--- src/rtl/fetch_stage_pkg.sv ---
// Shared types and constants for the instruction-fetch stage.
package fetch_stage_pkg;

  localparam int unsigned XLEN        = 32;
  localparam int unsigned CAUSE_WIDTH = 2;

  localparam logic [XLEN-1:0] NOP_INSTR_DEFAULT = 32'h0000_0013;

  localparam logic [CAUSE_WIDTH-1:0] CAUSE_NONE     = 2'b00;
  localparam logic [CAUSE_WIDTH-1:0] CAUSE_MISALIGN = 2'b01;
  localparam logic [CAUSE_WIDTH-1:0] CAUSE_RANGE    = 2'b10;

  typedef enum logic [1:0] {
    ST_BOOT = 2'b00,
    ST_RUN  = 2'b01,
    ST_TRAP = 2'b10
  } fetch_state_e;

  // Byte address of the sequentially next instruction (wraps modulo 2^32).
  function automatic logic [XLEN-1:0] next_word_addr(input logic [XLEN-1:0] addr);
    return addr + XLEN'(4);
  endfunction

endpackage

--- src/rtl/fetch_stage_if_id_register.sv ---
// IF/ID pipeline register: holds the fetched word and its address for decode.
module fetch_stage_if_id_register
  import fetch_stage_pkg::*;
#(
  parameter logic [31:0] NOP_INSTR = NOP_INSTR_DEFAULT
) (
  input  logic        clk,
  input  logic        reset,
  input  logic        load_i,
  input  logic        flush_i,
  input  logic [31:0] instr_i,
  input  logic [31:0] pc_i,
  output logic        valid_o,
  output logic [31:0] instr_o,
  output logic [31:0] pc_o,
  output logic [31:0] pc_plus4_o
);

  logic        valid_q;
  logic [31:0] instr_q;
  logic [31:0] pc_q;
  logic [31:0] pc_plus4_q;

  // Flush wins over load; with neither the entry holds unchanged.
  always_ff @(posedge clk or posedge reset) begin
    if (reset) begin
      valid_q    <= 1'b0;
      instr_q    <= NOP_INSTR;
      pc_q       <= '0;
      pc_plus4_q <= '0;
    end else if (flush_i) begin
      valid_q <= 1'b0;
      instr_q <= NOP_INSTR;
    end else if (load_i) begin
      valid_q    <= 1'b1;
      instr_q    <= instr_i;
      pc_q       <= pc_i;
      pc_plus4_q <= next_word_addr(pc_i);
    end
  end

  assign valid_o    = valid_q;
  assign instr_o    = instr_q;
  assign pc_o       = pc_q;
  assign pc_plus4_o = pc_plus4_q;

endmodule

--- src/rtl/fetch_stage.sv ---
// Instruction-fetch stage: owns the PC, fetches from a combinational imem,
// feeds decode through IF/ID and parks in TRAP on a bad fetch address.
module fetch_stage
  import fetch_stage_pkg::*;
#(
  parameter logic [31:0] RESET_PC        = 32'h0000_0000,
  parameter logic [31:0] TRAP_VECTOR     = 32'h0000_0100,
  parameter int unsigned IMEM_ADDR_WIDTH = 16,
  parameter logic [31:0] NOP_INSTR       = NOP_INSTR_DEFAULT
) (
  input  logic        clk,
  input  logic        reset,
  output logic [31:0] imem_addr,
  input  logic [31:0] imem_rdata,
  input  logic        redirect_valid,
  input  logic [31:0] redirect_target,
  output logic        out_valid,
  input  logic        out_ready,
  output logic [31:0] out_instr,
  output logic [31:0] out_pc,
  output logic [31:0] out_pc_plus4,
  output logic        fault,
  output logic [1:0]  fault_cause,
  output logic [31:0] fault_addr,
  input  logic        fault_clear
);

  fetch_state_e     state_q, state_d;
  logic [31:0]      pc_q, pc_d;
  logic             fault_q, fault_d;
  logic [1:0]       cause_q, cause_d;
  logic [31:0]      fault_addr_q, fault_addr_d;

  logic             ifid_load;
  logic             ifid_flush;
  logic             handshake;
  logic             out_of_range;

  assign handshake    = out_valid && out_ready;
  assign out_of_range = (pc_q >> IMEM_ADDR_WIDTH) != '0;

  always_ff @(posedge clk or posedge reset) begin
    if (reset) begin
      state_q      <= ST_BOOT;
      pc_q         <= RESET_PC;
      fault_q      <= 1'b0;
      cause_q      <= CAUSE_NONE;
      fault_addr_q <= '0;
    end else begin
      state_q      <= state_d;
      pc_q         <= pc_d;
      fault_q      <= fault_d;
      cause_q      <= cause_d;
      fault_addr_q <= fault_addr_d;
    end
  end

  // Next-PC selection and FSM; redirect beats range check beats sequential fetch.
  always_comb begin
    state_d      = state_q;
    pc_d         = pc_q;
    fault_d      = fault_q;
    cause_d      = cause_q;
    fault_addr_d = fault_addr_q;
    ifid_load    = 1'b0;
    ifid_flush   = 1'b0;

    case (state_q)
      ST_BOOT: begin
        state_d = ST_RUN;
      end
      ST_RUN: begin
        if (redirect_valid) begin
          ifid_flush = 1'b1;
          if (redirect_target[1:0] != 2'b00) begin
            state_d      = ST_TRAP;
            fault_d      = 1'b1;
            cause_d      = CAUSE_MISALIGN;
            fault_addr_d = redirect_target;
          end else begin
            pc_d = redirect_target;
          end
        end else if (out_of_range) begin
          state_d      = ST_TRAP;
          fault_d      = 1'b1;
          cause_d      = CAUSE_RANGE;
          fault_addr_d = pc_q;
          ifid_flush   = handshake;
        end else if (!out_valid || out_ready) begin
          ifid_load = 1'b1;
          pc_d      = next_word_addr(pc_q);
        end
      end
      ST_TRAP: begin
        // A word captured before the fault may still drain to decode.
        ifid_flush = handshake;
        if (fault_clear) begin
          state_d = ST_RUN;
          pc_d    = TRAP_VECTOR;
          fault_d = 1'b0;
          cause_d = CAUSE_NONE;
        end
      end
      default: begin
        state_d = ST_BOOT;
      end
    endcase
  end

  fetch_stage_if_id_register #(
    .NOP_INSTR (NOP_INSTR)
  ) u_if_id (
    .clk        (clk),
    .reset      (reset),
    .load_i     (ifid_load),
    .flush_i    (ifid_flush),
    .instr_i    (imem_rdata),
    .pc_i       (pc_q),
    .valid_o    (out_valid),
    .instr_o    (out_instr),
    .pc_o       (out_pc),
    .pc_plus4_o (out_pc_plus4)
  );

  assign imem_addr   = pc_q;
  assign fault       = fault_q;
  assign fault_cause = cause_q;
  assign fault_addr  = fault_addr_q;

endmodule

--- config.mk ---
export PLATFORM = asap7
export DESIGN_NAME = fetch_stage
export DESIGN_NICKNAME = d
export VERILOG_FILES = /design/src/rtl/fetch_stage_pkg.sv /design/src/rtl/fetch_stage_if_id_register.sv /design/src/rtl/fetch_stage.sv
export SDC_FILE = /design/constraint.sdc
export NUM_CORES = 1
export LEC_CHECK = 0
export BUFFER_PORTS_ARGS = -buffer_cell BUFx2_ASAP7_75t_R
export CAP_MARGIN = 30
export CORE_ASPECT_RATIO = 0.7
export CORE_MARGIN = 1
export CORE_UTILIZATION = 51
export CORNER = WC
export DETAILED_ROUTE_END_ITERATION = 8
export PLACE_DENSITY = 0.77
export SETUP_SLACK_MARGIN = 2.0
export SLEW_MARGIN = 20
export SYNTH_ARGS = -nofsm -noshare
export SYNTH_HDL_FRONTEND = slang
export SYNTH_SLANG_ARGS = --single-unit
--- constraint.sdc ---
# times in ps, capacitances in fF
create_clock -name clk -period 1550 [get_ports clk]
set_input_delay 387.5 -clock clk [delete_from_list [all_inputs] [get_ports clk]]
set_output_delay 387.5 -clock clk [all_outputs]
set_load 3 [all_outputs]
* Yosys cells after proc, flatten, opt, wreduce, memory -nomap -nowiden
Index checks and enable logic that the tools add are counted.
W data, S select, Z words.
** Storage, ports and cells
- Bits in registers :: 166
- Latch bits :: 0
- Memory bits (writable) :: 0
- Bits in read-only memories :: 0
- Memories kept :: 0
** Operators by class
- $add $sub $neg :: 1
- Multipliers :: 0
- Divide/modulo/power cells :: 0
- Order comparisons :: 0
- Equality and inequality tests :: 9
- Shifts and indexed selects :: 0
- Multiplexer cells :: 34
- Bitwise logic cells :: 1
- Reductions and logical operators :: 14
** Operators by type and width (count)
- $mux W32 :: 10
- $pmux W32 S2 :: 1
- $add A32 B3 Y32 const B :: 1
- $reduce_bool A32 Y1 :: 1
- $ne A3 B3 Y1 const B :: 5
- $mux W2 :: 7
- $mux W1 :: 12
- $reduce_bool A2 Y1 :: 4
- $pmux W2 S3 :: 1
- $reduce_and A3 Y1 :: 2
- $reduce_and A5 Y1 :: 1
- $pmux W1 S2 :: 2
- $pmux W2 S2 :: 1
- $reduce_and A4 Y1 :: 1
- $eq A2 B1 Y1 const B :: 1
- $eq A2 B2 Y1 const B :: 1
- $logic_not A2 Y1 :: 1
- $ne A2 B1 Y1 const B :: 1
- $ne A2 B2 Y1 const B :: 1
- $reduce_and A2 Y1 :: 1
- $logic_and A1 B1 Y1 :: 1
- $logic_not A1 Y1 :: 1
- $logic_or A1 B1 Y1 :: 1
- $not A1 Y1 :: 1

* Longest topological paths before layout
Gate-level depths: netlist of run 1.
- Word-level depth :: 8
- Depth in mapped cells :: 8
- Mapped depth without buffers :: 5

* By module
From an unflattened synthesis of run 1, not the netlist that was laid out.
** Unflattened totals
- Cell total of the unflattened synthesis :: 1017
- Area, all modules :: 137.023 sq um
** Modules (own cells, without submodules)
- fetch_stage_if_id_register :: instances 1, cells an instance 529, area an instance 73.352 sq um, seq. area each 36.013 sq um
- fetch_stage :: instances 1, cells an instance 488, area an instance 63.671 sq um, seq. area each 26.157 sq um

* Worst setup path before layout of run 1
Ideal clock, no wire load.
- Path kind :: input-to-reg
- Start point :: in redirect_valid
- End point :: reg u_if_id.instr_q[22], in the netlist u_if_id.instr_o[22]
- Setup time :: 36.3 ps
- Data arrival time :: 710.4 ps
- Data required time :: 1513.7 ps
- Path slack :: 803.4 ps
- Stages :: 7
- Buffers on the path :: 3
- Path through :: BUFx2 -> OR4x1 -> OR3x1 -> BUFx3 -> BUFx4f -> NAND2x1 -> AND4x1
** On the way
- Word-level cells in the longest chain between the ends :: 3
- Elaborated cells between the ends (all ways) :: 6
** RTL lines
- start: declaration :: line fetch_stage.sv:15 : input logic redirect_valid,
- $mux W1 :: line fetch_stage.sv:73 : if (redirect_valid) begin
- $pmux W1 S2 / $mux W1 (equally long branches) :: line fetch_stage.sv:68 : case (state_q)
- $mux W32 / $reduce_bool A2 Y1 (equally long branches)
- end signal: assignment :: line fetch_stage_if_id_register.sv:36 : instr_q <= instr_i;
- end: declaration :: line fetch_stage_if_id_register.sv:20 : logic [31:0] instr_q;
Several ways; a longest one is shown, not always the timed one.
A chain may end at the register's enable or synchronous reset.

* Worst setup path after layout of run 1
- Start point :: in redirect_valid
- End point :: reg fault_addr_q[7], in the netlist fault_addr[7]
** On the way
- Word-level cells in the longest chain between the ends :: 2
- Elaborated cells between the ends (all ways) :: 4
** RTL lines
- $ne A2 B1 Y1 (no source line) / $reduce_bool A2 Y1 (equally long branches)
- $reduce_and A3 Y1 (no source line)
- end signal: assignment :: line fetch_stage.sv:54 : fault_addr_q <= fault_addr_d;
- end: declaration :: line fetch_stage.sv:32 : logic [31:0] fault_addr_q, fault_addr_d;
Several ways; a longest one is shown, not always the timed one.

==> results.cfg, run 1 <==
[setup_path]
r2r.worst_path.cells = 6
crit_path_start_kind = input port
arrival_ps = 1170
worstSetupPathType = in -> reg
r2r_end = fault_addr[7]$_DFFE_PP0P_
cp-startpoint = redirect_valid
crit_required_ps = 1653
reg2reg_from = imem_addr[17]$_DFFE_PP0P_
worst_setup_path_end_kind = flip-flop
slowest_stage = INVx1
crit_path_max_fanout = 65
reg2reg_slack_ps = 857
max_stage_delay_ps = 149
worstPathCellList = BUFx4 -> INVx1 -> OR3x1 -> OA31x2 -> NAND2x1 -> BUFx2 -> AOI21x1

[timing]
setup_tns_ps = 0
rsz0062_at_grt = false
skew_ps = 8.931
min_period_ps = 1067
worst_pin_slew_ps = 241.0
timing.slew.headroom_pct = 24.68
hold_viol_final = 0
whs_ps = 83.47
fmaxAchievable_ghz = 0.9374
setup_viol = 0
slew_violations = 0
period_share_pct = 68.83

[pwr]
power_leakage_nw = 1568
max-vdd-ir-drop_mv = 1.007
power_density_nw_per_um2 = 3128

[hold_path]
min_from = fault_addr[12]$_DFFE_PP0P_
hold_path_end = fault_addr[12]$_DFFE_PP0P_
hold_depth = 1
hold_class = reg -> reg

[logic_synthesis]
ys_seq_area_share_pct = 49.63
synth_top_area_share_pct = 49.63
yosysUniqueCellTypes = 35
yosysTopAreaCell = DFFASRHQNx1
yosys_warnings = 1
ys_ff_latch = 164
syn_avg_cell_area_um2 = 0.1376
synth.top_cells.by_count = INVx1, DFFASRHQNx1, NAND2x1
netlist_instances = 910
synthFlopType = DFFASRHQNx1
async_flop_share_pct = 100.0
syn_area_um2 = 125.3
synth.most_common_cell = INVx1
ys_top_cells_by_area = DFFASRHQNx1, NAND2x1, INVx1, OA21x2, BUFx2

[clocking]
cts_setup_buffers = 0
hold_buffers = 0
path_clk_slew_ps = 25
root_buffer = BUFx4
cts.path.max_buffers = 2
cts_made_buffers = 17
htreeDepth = 4
cts.sinks = 164
cts_resized = 0
cts_tree = built
insertion_delay_ps = 127

[global_routing]
grt_max_degree = 78
grt.total_usage_pct = 11.17
grt_pass1_wl_um = 4470
overflow = 0
grt_pass1_vias = 8637

[cells_and_area]
syn2layout_area_growth_pct = 21.85
final_cells = 1370
n_antenna_cell = 0
nNetsFinal = 1330
drive_above_1_share_pct = 35.16

[place]
dp_cells = 1336
dp_hpwl_um = 2122
place_congestion = 0.5919
port_buffers = 232

[flow_run]
maxCapViolCount = 0

[die]
die_height_um = 15.11
row_count = 48
start_util_pct = 51.73
fp.dieW_um = 20.73
die-area_um2 = 313.3
ios = 233
placeableCoreArea_um2 = 242.1

[detailed_routing]
via_per_inst = 6.943
wl_per_cell_um = 2.107
wirelength_um = 2886
ant_nets = 0
remaining_drc_errors = 0
drt-pass1-iter-count = 4
dr_total_vias = 9512
drt_iter0_drc = 310

[status]
outcome = finished, final reports clean
[where the power goes]
| part | internal (mW) | leakage [nW] | total [mW] | switching [mW] |
|---|---|---|---|---|
| clock | 0.0455 | 98.3 | 0.0839 | 0.0383 |
| combinational | 0.0961 | 1110 | 0.223 | 0.126 |
| sequential | 0.136 | 355 | 0.171 | 0.0344 |
| total | 0.278 | 1570 | 0.477 | 0.198 |
[through the flow]
stage               total power [mW]  instance area (um^2)  utilization, %  setup WS, ps
global placement              0.3920                 147.2           60.79         396.5
detailed placement            0.3944                 147.2           60.79         378.8
finish                        0.4774                 152.6           63.03         483.2
global route                  0.4950                 152.6           63.03         465.0
floorplan                     0.3409                 132.4               -         161.2
CTS                           0.4778                 152.2           62.86         503.7
[final cells by class]
class,count,area (um^2)
fillers,1305,89.52
flip-flops and latches,164,62.17
multi-input cells,500,49.81
repair buffers,244,18.18
inverters,170,7.480
tie cells,164,7.173
clock buffers,23,4.170
well taps,96,2.799
clock inverters,9,0.8456
[layout by cell type, fill, tap and decap left out, types with 2 or more instances in the layout]
master,instances
AOI22x1,2
AO221x1,2
AO22x1,3
DFFASRHQNx1,164
BUFx4,2
BUFx2,241
AOI21x1,35
AND3x1,44
OAI22x1,16
AO21x1,17
BUFx5,2
AND2x2,52
TIEHIx1,164
NAND2x1,104
OAI21x1,12
INVx1,169
AND5x1,2
OR5x1,5
OR4x1,10
OA211x2,4
INVx4,5
AO32x1,10
OR3x1,21
AND4x1,39
BUFx10,20
OR2x2,32
OA21x2,66
NOR2x1,5
OR4x2,6
INVx5,3
XNOR2x2,7
[cell families after synthesis]
group / Yosys count / share of synthesized area (%)
AOI/OAI and AO/OA: 169 / 15.20
xor gates and xnor gates: 8 / 1.024
buffers and inverters: 245 / 10.57
DFF: 164 / 49.63
other: 1 / 0.03492
and+or+nand+nor: 323 / 23.54
[worst max path at each step]
stage / end / depth (start not counted) / slack [ps]
floorplan: u_if_id.instr_o[0]$_DFFE_PP1P_ / 1 / 161
global placement: fault_addr[3]$_DFFE_PP0P_ / 7 / 397
detailed placement: fault_addr[7]$_DFFE_PP0P_ / 7 / 379
CTS: fault_addr[7]$_DFFE_PP0P_ / 7 / 504
global route: fault_addr[7]$_DFFE_PP0P_ / 7 / 465
finish: fault_addr[7]$_DFFE_PP0P_ / 7 / 483
[flip-flops by register name, indices dropped and copies added (netlist names)]
register and cells:
fault 1, u_if_id.pc_o 30, u_if_id.pc_plus4_o 32, fault_addr 32, u_if_id.valid_o 1, state_q 2, u_if_id.instr_o 32, fault_cause 2
imem_addr 32
[critical path: cells and delay by family]
kind            cells  cell delay [ps]
buf+inv             3              395
simple gates        2              191
compound gates      2              150
[per-layer routing]
| metal | GRT usage (%) | routed length, um |
|---|---|---|
| M7 | 0 | 0 |
| M6 | 0 | 0 |
| M5 | 2.788 | 112 |
| M4 | 5.514 | 446 |
| M3 | 19.99 | 1282 |
| M2 | 27.12 | 1045 |
No activity file was read; power rests on OpenSTA's default activity.
==> run 2: changes to the inputs <==
--- a/config.mk
+++ b/config.mk
@@ -9,10 +9,10 @@
 export CAP_MARGIN = 30
 export CORE_ASPECT_RATIO = 0.7
 export CORE_MARGIN = 1
-export CORE_UTILIZATION = 51
+export CORE_UTILIZATION = 50
 export CORNER = WC
 export DETAILED_ROUTE_END_ITERATION = 8
-export PLACE_DENSITY = 0.77
+export PLACE_DENSITY = 0.79
 export SETUP_SLACK_MARGIN = 2.0
 export SLEW_MARGIN = 20
 export SYNTH_ARGS = -nofsm -noshare
==> constraint.sdc (replaced) <==
# times in ps, capacitances in fF
create_clock -name clk -period 902 [get_ports clk]
set_input_delay 225.5 -clock clk [delete_from_list [all_inputs] [get_ports clk]]
set_output_delay 225.5 -clock clk [all_outputs]
set_load 3 [all_outputs]
==> results.cfg, run 2 (same netlist as run 1, synthesis figures left out) <==
[status]
outcome = finished, final reports clean

[cells_and_area]
drive_above_1_share_pct = 35.52
layout_commonest_cell = BUFx2
register_area_um2 = 62.17
final_cell_mix = BUFx2, INVx1, DFFASRHQNx1, TIEHIx1, NAND2x1
nNetsFinal = 1337
multi_input_area_um2 = 49.81
syn2layout_area_growth_pct = 24.00
n_antenna_cell = 0
fillerInstances = 1325

[place]
port_buffers = 232
place_congestion = 0.5740
dp_hpwl_um = 2181
pre_cts_slack_ps = 206.8

[die]
fp.dieW_um = 20.92
die-area_um2 = 318.8
die_height_um = 15.24
row_count = 48
ios = 233
start_util_pct = 51.28
placeableCoreArea_um2 = 244.2

[setup_path]
worst_setup_path_end_kind = flip-flop
r2r.worst_path.cells = 5
critical_path_buf_inv_count = 2
worstPathCellList = INVx1 -> AND2x2 -> AND5x1 -> BUFx2 -> OA21x2
crit_path_max_fanout = 40
max_stage_delay_ps = 135
r2r_end = u_if_id.pc_o[5]$_DFFE_PP0P_
arrival_ps = 714
crit_required_ps = 998
slowest_stage = AND2x2
crit_path_start_kind = flip-flop
worstSetupPathType = reg -> reg
reg2reg_from = state_q[0]$_DFFE_PP0P_
path_delay_family = simple AND/OR/NAND/NOR gates
reg2reg_slack_ps = 285

[clocking]
cts.sinks = 164
cts_resized = 0
htreeDepth = 4
cts_made_buffers = 17
hold_buffers = 0
cts_setup_buffers = 0
cts_tree = built
cts.path.max_buffers = 2
insertion_delay_ps = 129
root_buffer = BUFx4
path_clk_slew_ps = 26

[detailed_routing]
dr_total_vias = 9484
drt-pass1-iter-count = 4
drt_iter0_drc = 270
ant_nets = 0
via_per_inst = 6.887
wirelength_um = 2944
wl_per_cell_um = 2.138
remaining_drc_errors = 0

[timing]
slew_violations = 0
setup_viol = 0
worst_slack_ps = 284.6
period_share_pct = 68.45
fmaxAchievable_ghz = 1.620
worst_pin_slew_ps = 260.3
hold_viol_final = 0
setup_tns_ps = 0
rsz0062_at_grt = false
min_period_ps = 617.4
skew_ps = 8.770
timing.slew.headroom_pct = 18.66

[pwr]
seqPwrFrac_pct = 35.5
power.internal_mw = 0.4816
max-vdd-ir-drop_mv = 1.595
netSwitchingFraction_pct = 42.20
report.power.total_mw = 0.8359
pwr-share-comb_pct = 46.8
switchingPower_mw = 0.3527
power_density_nw_per_um2 = 5381
power_leakage_nw = 1603
clockPowerShare_pct = 17.7

[hold_path]
hold_depth = 1
hold_class = reg -> reg
min_from = u_if_id.pc_o[2]$_DFFE_PP0P_
hold_path_end = u_if_id.pc_o[2]$_DFFE_PP0P_

[global_routing]
grt_pass1_wl_um = 4486
overflow = 0
m4_usage_pct = 5.282
grt.total_usage_pct = 11.19
grt_pass1_vias = 8588
busiest_layer = M2
grt_max_degree = 84
m2_usage_pct = 27.35
grt_use_m3_pct = 19.81

[flow_run]
maxCapViolCount = 0
==> run 2: cell types whose count changed in the layout (fill, tap and decap cells not counted), sizes merged <==
| cell | delta |
|---|---|
| CKINVDC | +5 |
| INV | -1 |
| BUF | +3 |
==> run 2: layer usage <==
layer  wire (um)  vias up
M6             0        0
M4           486      145
M7             0        -
M3          1283      830
M5           119        0
M2          1055     5041
M1             -     3468
==> run 2: worst max path at each step <==
stage	from	end	cells past startpoint
2_1_floorplan	reset	u_if_id.instr_o[0]$_DFFE_PP1P_	1
5_1_grt	state_q[0]$_DFFE_PP0P_	u_if_id.pc_o[11]$_DFFE_PP0P_	5
6_report	state_q[0]$_DFFE_PP0P_	u_if_id.pc_o[5]$_DFFE_PP0P_	5
3_3_place_gp	redirect_valid	fault_addr[4]$_DFFE_PP0P_	7
4_1_cts	imem_addr[15]$_DFFE_PP0P_	imem_addr[15]	2
3_5_place_dp	redirect_valid	fault_addr[4]$_DFFE_PP0P_	7
==> run 2: per-stage QoR <==
| stage | cells | hold slack [ps] | area [um^2] | utilization, % |
|---|---|---|---|---|
| after CTS | 1371 | 84.67 | 153.7 | 62.94 |
| after detailed placement | 1339 | 83.85 | 147.5 | 60.40 |
| final | 1377 | 83.49 | 155.3 | 63.59 |
| after global routing | 1377 | 87.49 | 155.3 | 63.59 |
| after floorplan | 1073 | 80.69 | 132.4 | - |
| after global placement | 1339 | 84.40 | 147.5 | 60.40 |
==> run 2: power by group through the flow <==
stage | Clock, mW | Sequential (mW) | Combinational, mW
floorplan | 0 | 0.278 | 0.306
global placement | 0 | 0.298 | 0.385
detailed placement | 0 | 0.298 | 0.389
CTS | 0.150 | 0.296 | 0.390
global route | 0.156 | 0.301 | 0.410
finish | 0.148 | 0.297 | 0.391
==> run 2: final cells by class <==
cell class	count	share of cell area (%)
clock buffer	19	2.431
tie	164	4.618
multi-input combinational	500	32.07
timing repair buffer	251	12.66
inverter	170	4.834
tap	96	1.802
clock inverter	13	1.558
sequential	164	40.03
